### config.mk
export PLATFORM = ihp-sg13g2
export DESIGN_NAME = updown_count_monitor
export DESIGN_NICKNAME = d
export VERILOG_FILES = /design/src/rtl/updown_count_monitor_pkg.sv /design/src/rtl/updown_delta_classify.sv /design/src/rtl/updown_count_monitor.sv
export SDC_FILE = /design/constraint.sdc
export NUM_CORES = 1
export LEC_CHECK = 0
export BUFFER_PORTS_ARGS = -buffer_cell sg13g2_buf_2
export CORE_UTILIZATION = 55
export CTS_BUF_LIST = sg13g2_buf_4
export DETAILED_ROUTE_END_ITERATION = 12
export GPL_TIMING_DRIVEN = 0
export PLACE_DENSITY = 0.89
export SYNTH_ARGS = -nofsm -noshare
export SYNTH_HDL_FRONTEND = slang
export SYNTH_SLANG_ARGS = --single-unit
### constraint.sdc
create_clock -name clk -period 1.7 [get_ports clk]
set_input_delay 0.17 -clock clk [delete_from_list [all_inputs] [get_ports clk]]
set_output_delay 0.17 -clock clk [all_outputs]
set_load 0.03 [all_outputs]
### src/rtl/updown_count_monitor_pkg.sv
// Shared types for the up/down counter observer.
// Tracker states and the delta classes of successive samples.
package updown_count_monitor_pkg;

   typedef enum logic [1:0] {
      S_EMPTY = 2'd0,
      S_UP    = 2'd1,
      S_DOWN  = 2'd2,
      S_STILL = 2'd3
   } state_t;

   typedef enum logic [1:0] {
      D_HOLD = 2'd0,
      D_INC  = 2'd1,
      D_DEC  = 2'd2,
      D_JUMP = 2'd3
   } delta_t;

endpackage

### src/rtl/updown_delta_classify.sv
// Classifies the modular step between the previous and current samples.
// Also flags the two wrap-around steps.
module updown_delta_classify
   import updown_count_monitor_pkg::*;
#(
   parameter int WIDTH = 3
) (
   input  logic [WIDTH-1:0] prev,
   input  logic [WIDTH-1:0] count_in,
   output delta_t           cls,
   output logic             wrap_up,
   output logic             wrap_dn
);

   localparam logic [WIDTH-1:0] MAX = '1;
   localparam logic [WIDTH-1:0] ONE = WIDTH'(1);

   logic [WIDTH-1:0] delta;

   always_comb begin
      delta   = count_in - prev;
      cls     = D_JUMP;
      wrap_up = 1'b0;
      wrap_dn = 1'b0;
      if (delta == '0) begin
         cls = D_HOLD;
      end else if (delta == ONE) begin
         cls     = D_INC;
         wrap_up = (prev == MAX);
      end else if (delta == MAX) begin
         cls     = D_DEC;
         wrap_dn = (prev == '0);
      end
   end

endmodule

### src/rtl/updown_count_monitor.sv
// Observer for an up/down counter bus: recovers direction, wraps,
// reversals and illegal jumps, with net-wrap and error counters.
module updown_count_monitor
   import updown_count_monitor_pkg::*;
#(
   parameter int WIDTH  = 3,
   parameter int WRAP_W = 8,
   parameter int ERR_W  = 4
) (
   input  logic              clk,
   input  logic              reset,
   input  logic              in_valid,
   input  logic              resync,
   input  logic [WIDTH-1:0]  count_in,
   output logic              dir_up,
   output logic              dir_known,
   output logic              step_up,
   output logic              step_dn,
   output logic              wrap_up,
   output logic              wrap_dn,
   output logic              reversal,
   output logic              jump_err,
   output logic [WRAP_W-1:0] net_wraps,
   output logic [ERR_W-1:0]  err_count
);

   state_t            state, state_nxt;
   logic [WIDTH-1:0]  prev, prev_nxt;
   logic              dir_up_nxt, dir_known_nxt;
   logic              step_up_nxt, step_dn_nxt;
   logic              wrap_up_nxt, wrap_dn_nxt;
   logic              reversal_nxt, jump_err_nxt;
   logic [WRAP_W-1:0] net_nxt;
   logic [ERR_W-1:0]  err_nxt;

   delta_t cls;
   logic   cls_wu, cls_wd;

   updown_delta_classify #(.WIDTH(WIDTH)) u_classify (
      .prev     (prev),
      .count_in (count_in),
      .cls      (cls),
      .wrap_up  (cls_wu),
      .wrap_dn  (cls_wd)
   );

   always_ff @(posedge clk or posedge reset) begin
      if (reset) begin
         state     <= S_EMPTY;
         prev      <= '0;
         dir_up    <= 1'b0;
         dir_known <= 1'b0;
         step_up   <= 1'b0;
         step_dn   <= 1'b0;
         wrap_up   <= 1'b0;
         wrap_dn   <= 1'b0;
         reversal  <= 1'b0;
         jump_err  <= 1'b0;
         net_wraps <= '0;
         err_count <= '0;
      end else begin
         state     <= state_nxt;
         prev      <= prev_nxt;
         dir_up    <= dir_up_nxt;
         dir_known <= dir_known_nxt;
         step_up   <= step_up_nxt;
         step_dn   <= step_dn_nxt;
         wrap_up   <= wrap_up_nxt;
         wrap_dn   <= wrap_dn_nxt;
         reversal  <= reversal_nxt;
         jump_err  <= jump_err_nxt;
         net_wraps <= net_nxt;
         err_count <= err_nxt;
      end
   end

   always_comb begin
      state_nxt     = state;
      prev_nxt      = prev;
      dir_up_nxt    = dir_up;
      dir_known_nxt = dir_known;
      step_up_nxt   = 1'b0;
      step_dn_nxt   = 1'b0;
      wrap_up_nxt   = 1'b0;
      wrap_dn_nxt   = 1'b0;
      reversal_nxt  = 1'b0;
      jump_err_nxt  = 1'b0;
      net_nxt       = net_wraps;
      err_nxt       = err_count;

      // resync drops the baseline but keeps the accumulated counters
      if (resync) begin
         state_nxt     = S_EMPTY;
         dir_known_nxt = 1'b0;
      end else if (in_valid) begin
         prev_nxt = count_in;
         if (state == S_EMPTY) begin
            state_nxt = S_STILL;
         end else begin
            case (cls)
               D_INC: begin
                  step_up_nxt   = 1'b1;
                  reversal_nxt  = (state == S_DOWN);
                  state_nxt     = S_UP;
                  dir_up_nxt    = 1'b1;
                  dir_known_nxt = 1'b1;
                  if (cls_wu) begin
                     wrap_up_nxt = 1'b1;
                     net_nxt     = net_wraps + WRAP_W'(1);
                  end
               end
               D_DEC: begin
                  step_dn_nxt   = 1'b1;
                  reversal_nxt  = (state == S_UP);
                  state_nxt     = S_DOWN;
                  dir_up_nxt    = 1'b0;
                  dir_known_nxt = 1'b1;
                  if (cls_wd) begin
                     wrap_dn_nxt = 1'b1;
                     net_nxt     = net_wraps - WRAP_W'(1);
                  end
               end
               D_JUMP: begin
                  jump_err_nxt  = 1'b1;
                  state_nxt     = S_STILL;
                  dir_known_nxt = 1'b0;
                  if (err_count != '1)
                     err_nxt = err_count + ERR_W'(1);
               end
               default: ;
            endcase
         end
      end
   end

endmodule

# After elaboration in Yosys (flattened, before gate mapping)
# Index checks and enable logic that the tools add are counted.
[totals]
register_bits = 25
input_bits = 7
out_inout_bits = 20
wordCells = 90
[op_classes]
n_addsub = 4
eq_ne = 12
n_mux = 46
n_reduce_logical = 14
bitwise = 2
[ops]
columns = ["operator", "n"]
rows = [
  ["2-to-1 mux 1 bit", 34],
  ["2-to-1 mux 8 bit", 2],
  ["case mux 8 bit (2 select lines)", 1],
  ["2-to-1 mux 2 bit", 5],
  ["adder 8 x 1 -> 8 bit, second input constant", 1],
  ["subtractor 8 x 1 -> 8 bit, second input constant", 1],
  ["== test 2 bit, second input constant", 3],
  ["== test 3 bit, second input constant", 2],
  ["zero test 3 bit", 2],
  ["!= test 2 bit, second input constant", 3],
  ["case mux 1 bit (2 select lines)", 3],
  ["case mux 2 bit (3 select lines)", 1],
  ["AND reduction 6 bit", 1],
  ["AND reduction 5 bit", 1],
  ["nonzero test 5 bit", 1],
  ["adder 4 x 1 -> 4 bit, second input constant", 1],
  ["== test 2 x 1 -> 1 bit, second input constant", 2],
  ["!= test 4 bit, second input constant", 1],
  ["AND reduction 2 bit", 2],
  ["AND reduction 4 bit", 1],
  ["nonzero test 2 bit", 2],
  ["== test 3 x 1 -> 1 bit, second input constant", 1],
  ["AND reduction 3 bit", 1],
  ["nonzero test 3 bit", 1],
  ["other kinds (4)", 5],
]

# Logic depth before layout (Yosys ltp)
[logic_depth]
depth_word = 11
depth_mapped = 8
ltp_nobuf = 6

# Modules after synthesis
# Synthesis repeated with hierarchy kept, for this count alone.
[hier_totals]
cells_unflattened = 139
area_unflattened_um2 = 2431.3
[by_module_without_submodules]
columns = ["mod", "cells_each", "area_per_inst_um2", "n_inst", "seq_area_each_um2"]
rows = [
  ["updown_count_monitor", 119, 2229.9, 1, 1224.7],
  ["updown_delta_classify", 20, 201.4, 1, 0.0],
]

# Least setup slack after synthesis
# No wires, ideal clock.
[synth_timing]
path_type = "register to register"
start = "reg prev[2]"
end = "reg err_count[2]"
setup_time_ns = 0.120
synth_period_minus_slack_ns = 1.398
arrival_ns = 1.278
required_time_ns = 1.580
slack_ns = 0.302
path_stages_with_launch = 7
path_buffers = 0
cell_sequence = "dfrbpq_1 > xor2_1 > mux2_2 > mux2_2 > nor3_2 > nand3_1 > mux2_1"
[synth_between]
elab_chain_cells = 7
elab_cells_between_ends = 9
classes_between = "add/sub: 1; eq/ne: 3; mux: 3; reduce/logical: 2"
[synth_rtl]
columns = ["item", "line", "rtl"]
rows = [
  ["from (decl)", "updown_count_monitor.sv:28", "logic [WIDTH-1:0] prev, prev_nxt;"],
  ["from (signal assigned)", "updown_count_monitor.sv:63", "prev <= prev_nxt;"],
  ["subtractor 3 bit *", "updown_delta_classify.sv:21", "delta = count_in - prev;"],
  ["== test 3 bit", "updown_delta_classify.sv:30", "end else if (delta == MAX) begin"],
  ["2-to-1 mux 1 bit", "updown_delta_classify.sv:30", ""],
  ["2-to-1 mux 2 bit", "updown_delta_classify.sv:27", "end else if (delta == ONE) begin"],
  ["2-to-1 mux 2 bit *", "updown_delta_classify.sv:25", "if (delta == '0) begin"],
  ["== test 2 bit *", "updown_count_monitor.sv:100", "case (cls)"],
  ["AND reduction 5 bit (no line) *", "-", ""],
  ["to (signal assigned)", "updown_count_monitor.sv:73", "err_count <= err_nxt;"],
  ["to (decl)", "updown_count_monitor.sv:24", "output logic [ERR_W-1:0] err_count"],
]
# Every way passes the cells marked *; elsewhere a longest branch is shown, timed or not.
# A chain may end at the register's enable or synchronous reset.

# Worst setup path in the final report
[layout_timing]
start = "reg prev[1]"
end = "reg net_wraps[5]"
[layout_between]
elab_chain_cells = 8
elab_cells_between_ends = 21
classes_between = "add/sub: 1; eq/ne: 7; mux: 9; reduce/logical: 4"
[layout_rtl]
columns = ["item", "line", "rtl"]
rows = [
  ["subtractor 3 bit", "updown_delta_classify.sv:21", ""],
  ["== test 3 bit", "updown_delta_classify.sv:30", ""],
  ["2-to-1 mux 1 bit", "updown_delta_classify.sv:30", ""],
  ["2-to-1 mux 2 bit", "updown_delta_classify.sv:27", ""],
  ["2-to-1 mux 2 bit", "updown_delta_classify.sv:25", ""],
  ["== test 2 bit or == test 2 x 1 -> 1 bit (tied branches)", "updown_count_monitor.sv:100", ""],
  ["!= test 2 bit (no line) or nonzero test 2 bit (tied branches)", "-", ""],
  ["AND reduction 6 bit (no line)", "-", ""],
  ["to (signal assigned)", "updown_count_monitor.sv:72", "net_wraps <= net_nxt;"],
  ["to (decl)", "updown_count_monitor.sv:23", "output logic [WRAP_W-1:0] net_wraps,"],
]
# Several ways; a longest one is shown, not always the timed one.

==> results.toml <==
[critical_path]
worstSetupStartpointType = "flip-flop"
cp.arrival_ns = 1.63
crit_fanout = 8
worstPathRequired_ns = 1.77
critPathKind = "flip-flop to flip-flop"
end_kind = "flip-flop"

[detailed_routing]
drc = 0
routed_wl_um = 4720
drt_iter0_markers = 145
metal4_length_um = 179
via_per_inst = 6.30
vias = 1259
ant_nets = 0
wl_metal3_um = 1840
routedWlPerCell_um = 23.6
drt_first_pass_iters = 4
wl_metal2_um = 2690

[yosys]
netlist-cell-type-count = 31
syn_inst = 151
synthesis.nets = 158
yosysMostFrequentCell = "dfrbpq_1"
seq_area_frac_synth_pct = 46.9
syn_area_per_cell_um2 = 17.3
synth_top_area_share_pct = 46.9
synth_seq_cells = 25
yosys_warnings = 1
synth_commonest_cells = "25 x dfrbpq_1, 12 x nand2_1, 12 x nand2b_1"
syn_area_mm2 = 0.00261
ys_dominant_reg_cell = "dfrbpq_1"
yosys-top-cells-area = "dfrbpq_1 47%, a221oi_1 5.0%, xor2_1 5.0%"
synth_top_area_cell = "dfrbpq_1"

[clocking]
cts.root.buffer_cell = "buf_4"
cts_sinks = 25
clk_latency_ns = 0.19
path_clk_slew_ns = 0.05
cts_buffers = 5
htree_levels = 2
cts_buffer_depth = 2
cts_tree = "built"

[sta]
max_slew.worst_pin.slew_ns = 0.249
fin_crit_sh_pct = 92.0
skew_ns = 0.00415
drv_fanout = 0
final_hold_viol_count = 0
period_needed_ns = 1.56
slew-limit-headroom_pct = 90.1
slew_violations = 0
fin_hold_ws_ns = 0.121
rsz0062_at_grt = "no"
setup_violations = 0
max_clock_freq_mhz = 640

[pwr]
internal-power_mw = 1.35
ir_drop_uv = 2740
p_sw_mw = 0.545
power.leakage_nw = 107
pwr-share-seq_pct = 58.1
p_per_area_mw_per_mm2 = 619
swShare_pct = 28.8
combPwrFrac_pct = 29.4
power_frac_clock_pct = 12.5

[floorplanning]
die_width_um = 104
die_y_um = 104
core_mm2 = 0.00441
tap_cells = 0
num_rows = 17
initial_core_util_pct = 59.2
io_pins = 27
dieArea_mm2 = 0.0108

[run_status]
outcome = "finished clean"

[global_route]
grt_antenna_before_repair = 0
grt_overflow = 0
grt_max_degree = 9
grt_usage_pct = 6.59
grt_pass1_wl_um = 7940
grt_pass1_vias = 1278

[cells_and_area]
diodes = 0
nets = 206
fin_area_mm2 = 0.00306
area_delta_synth_final_pct = 17.2
post_route_cells_drive_above_1_share_pct = 25.5

[placed_design]
place.gp.congestion = 0.470
portBuffers = 25
dpl-instance-area_mm2 = 0.00293
dp_hpwl_um = 3700

[hold_path]
hold_path.class = "primary input to flip-flop"

[job]
maxCapViolCount = 0
## per-layer routing
metal   part of all wire [%]  up-vias  GRT usage [%]
Metal1                     -      653              -
Metal2                    57      572           19.1
Metal3                    39       34           8.62
Metal4                   3.8        0         0.0902
Metal5                     0        -              0
## layout by cell type, fill, tap and decap left out
cell type	n
buf_2	33
dfrbpq_1	25
nand2b_1	12
nand2_1	12
buf_1	12
inv_1	10
xor2_1	9
a221oi_1	9
nor2_1	7
buf_4	7
nand3_1	7
mux2_2	6
a21oi_1	6
o21ai_1	6
nor2b_1	5
a22oi_1	5
or2_1	3
a21o_1	3
mux2_1	3
nand4_1	3
nor2b_2	2
buf_8	2
nand3b_1	2
and3_1	2
or3_1	2
nor4_1	2
xnor2_1	1
and2_1	1
or4_1	1
nor3_2	1
and4_1	1
## worst max-delay path, cell delays in order, from the launching register on
cell	delay, ns
dfrbpq_1	0.19
buf_8	0.08
buf_2	0.11
nor2b_1	0.18
nand2_1	0.09
mux2_2	0.14
buf_4	0.08
buf_2	0.11
or4_1	0.19
a221oi_1	0.16
xor2_1	0.12
## timing repair
action / 4_1_cts / 5_1_grt
endpoints found under the setup margin: 3 / 11
pin swaps: 0 / 1
hold buffers: 0 / 0
setup buffers: 0 / 3
gates resized for setup: 1 / 7
## cell families (layout without fill, tap and decap cells)
| group | after synthesis | in the layout | synth area share [%] |
|---|---|---|---|
| AND/OR/NAND/NOR | 63 | 63 | 22.6 |
| multiplexers | 9 | 9 | 6.67 |
| AO/OA/AOI/OAI | 29 | 29 | 12.7 |
| flip-flops | 25 | 25 | 46.9 |
| buffers and inverters | 15 | 64 | 5.56 |
| XOR/XNOR | 10 | 10 | 5.56 |
## cell type report
type,count,area [µm²]
Multi-Input combinational cell,111,1240
Inverter,7,38.1
Clock buffer,5,72.6
Sequential cell,25,1220
Fill cell,192,1350
Timing Repair Buffer,41,356
Clock inverter,3,16.3
Buffer,8,107
## per-stage QoR
stage          utilization [%]  std cells  TNS, ns  worst slack, ns  power [mW]
2_1_floorplan                -        151        0            0.302        1.46
6_report                  69.4        200        0            0.137        1.89
3_5_place_dp              66.5        189  -0.0138          -0.0138        1.66
5_1_grt                   69.4        200        0          0.00431        1.99
3_3_place_gp              64.3        176        0            0.180        1.61
4_1_cts                   68.6        197        0           0.0111        1.89
## path summary, 6_finish.rpt
path                                           from                        to  slack [ns]  cells after the start
max reg2reg                     prev[1]$_DFFE_PP0P_  net_wraps[5]$_DFFE_PP0P_        0.14                     10
min in group asynchronous                     reset        reversal$_DFF_PP0_        0.45                      4
max                             prev[1]$_DFFE_PP0P_  net_wraps[5]$_DFFE_PP0P_        0.14                     10
min                                          resync     dir_known$_DFFE_PP0P_        0.12                      2
min reg2reg                net_wraps[7]$_DFFE_PP0P_  net_wraps[7]$_DFFE_PP0P_        0.28                      1
max in group asynchronous                     reset  err_count[0]$_DFFE_PP0P_        1.11                      4
## sequential cells by signal, summed over array words and instances, names as in the netlist
signal	cells
wrap_up	1
err_count	4
state	2
dir_up	1
dir_known	1
reversal	1
wrap_dn	1
prev	3
step_dn	1
step_up	1
jump_err	1
net_wraps	8
## power groups by stage
stage / clock network (mW) / registers (mW) / logic, mW
floorplan: 0 / 1.21 / 0.256
global placement: 0 / 1.10 / 0.515
detailed placement: 0 / 1.11 / 0.547
CTS: 0.245 / 1.10 / 0.552
global route: 0.273 / 1.12 / 0.601
finish: 0.238 / 1.10 / 0.556
(Power assumes the default switching activity.)
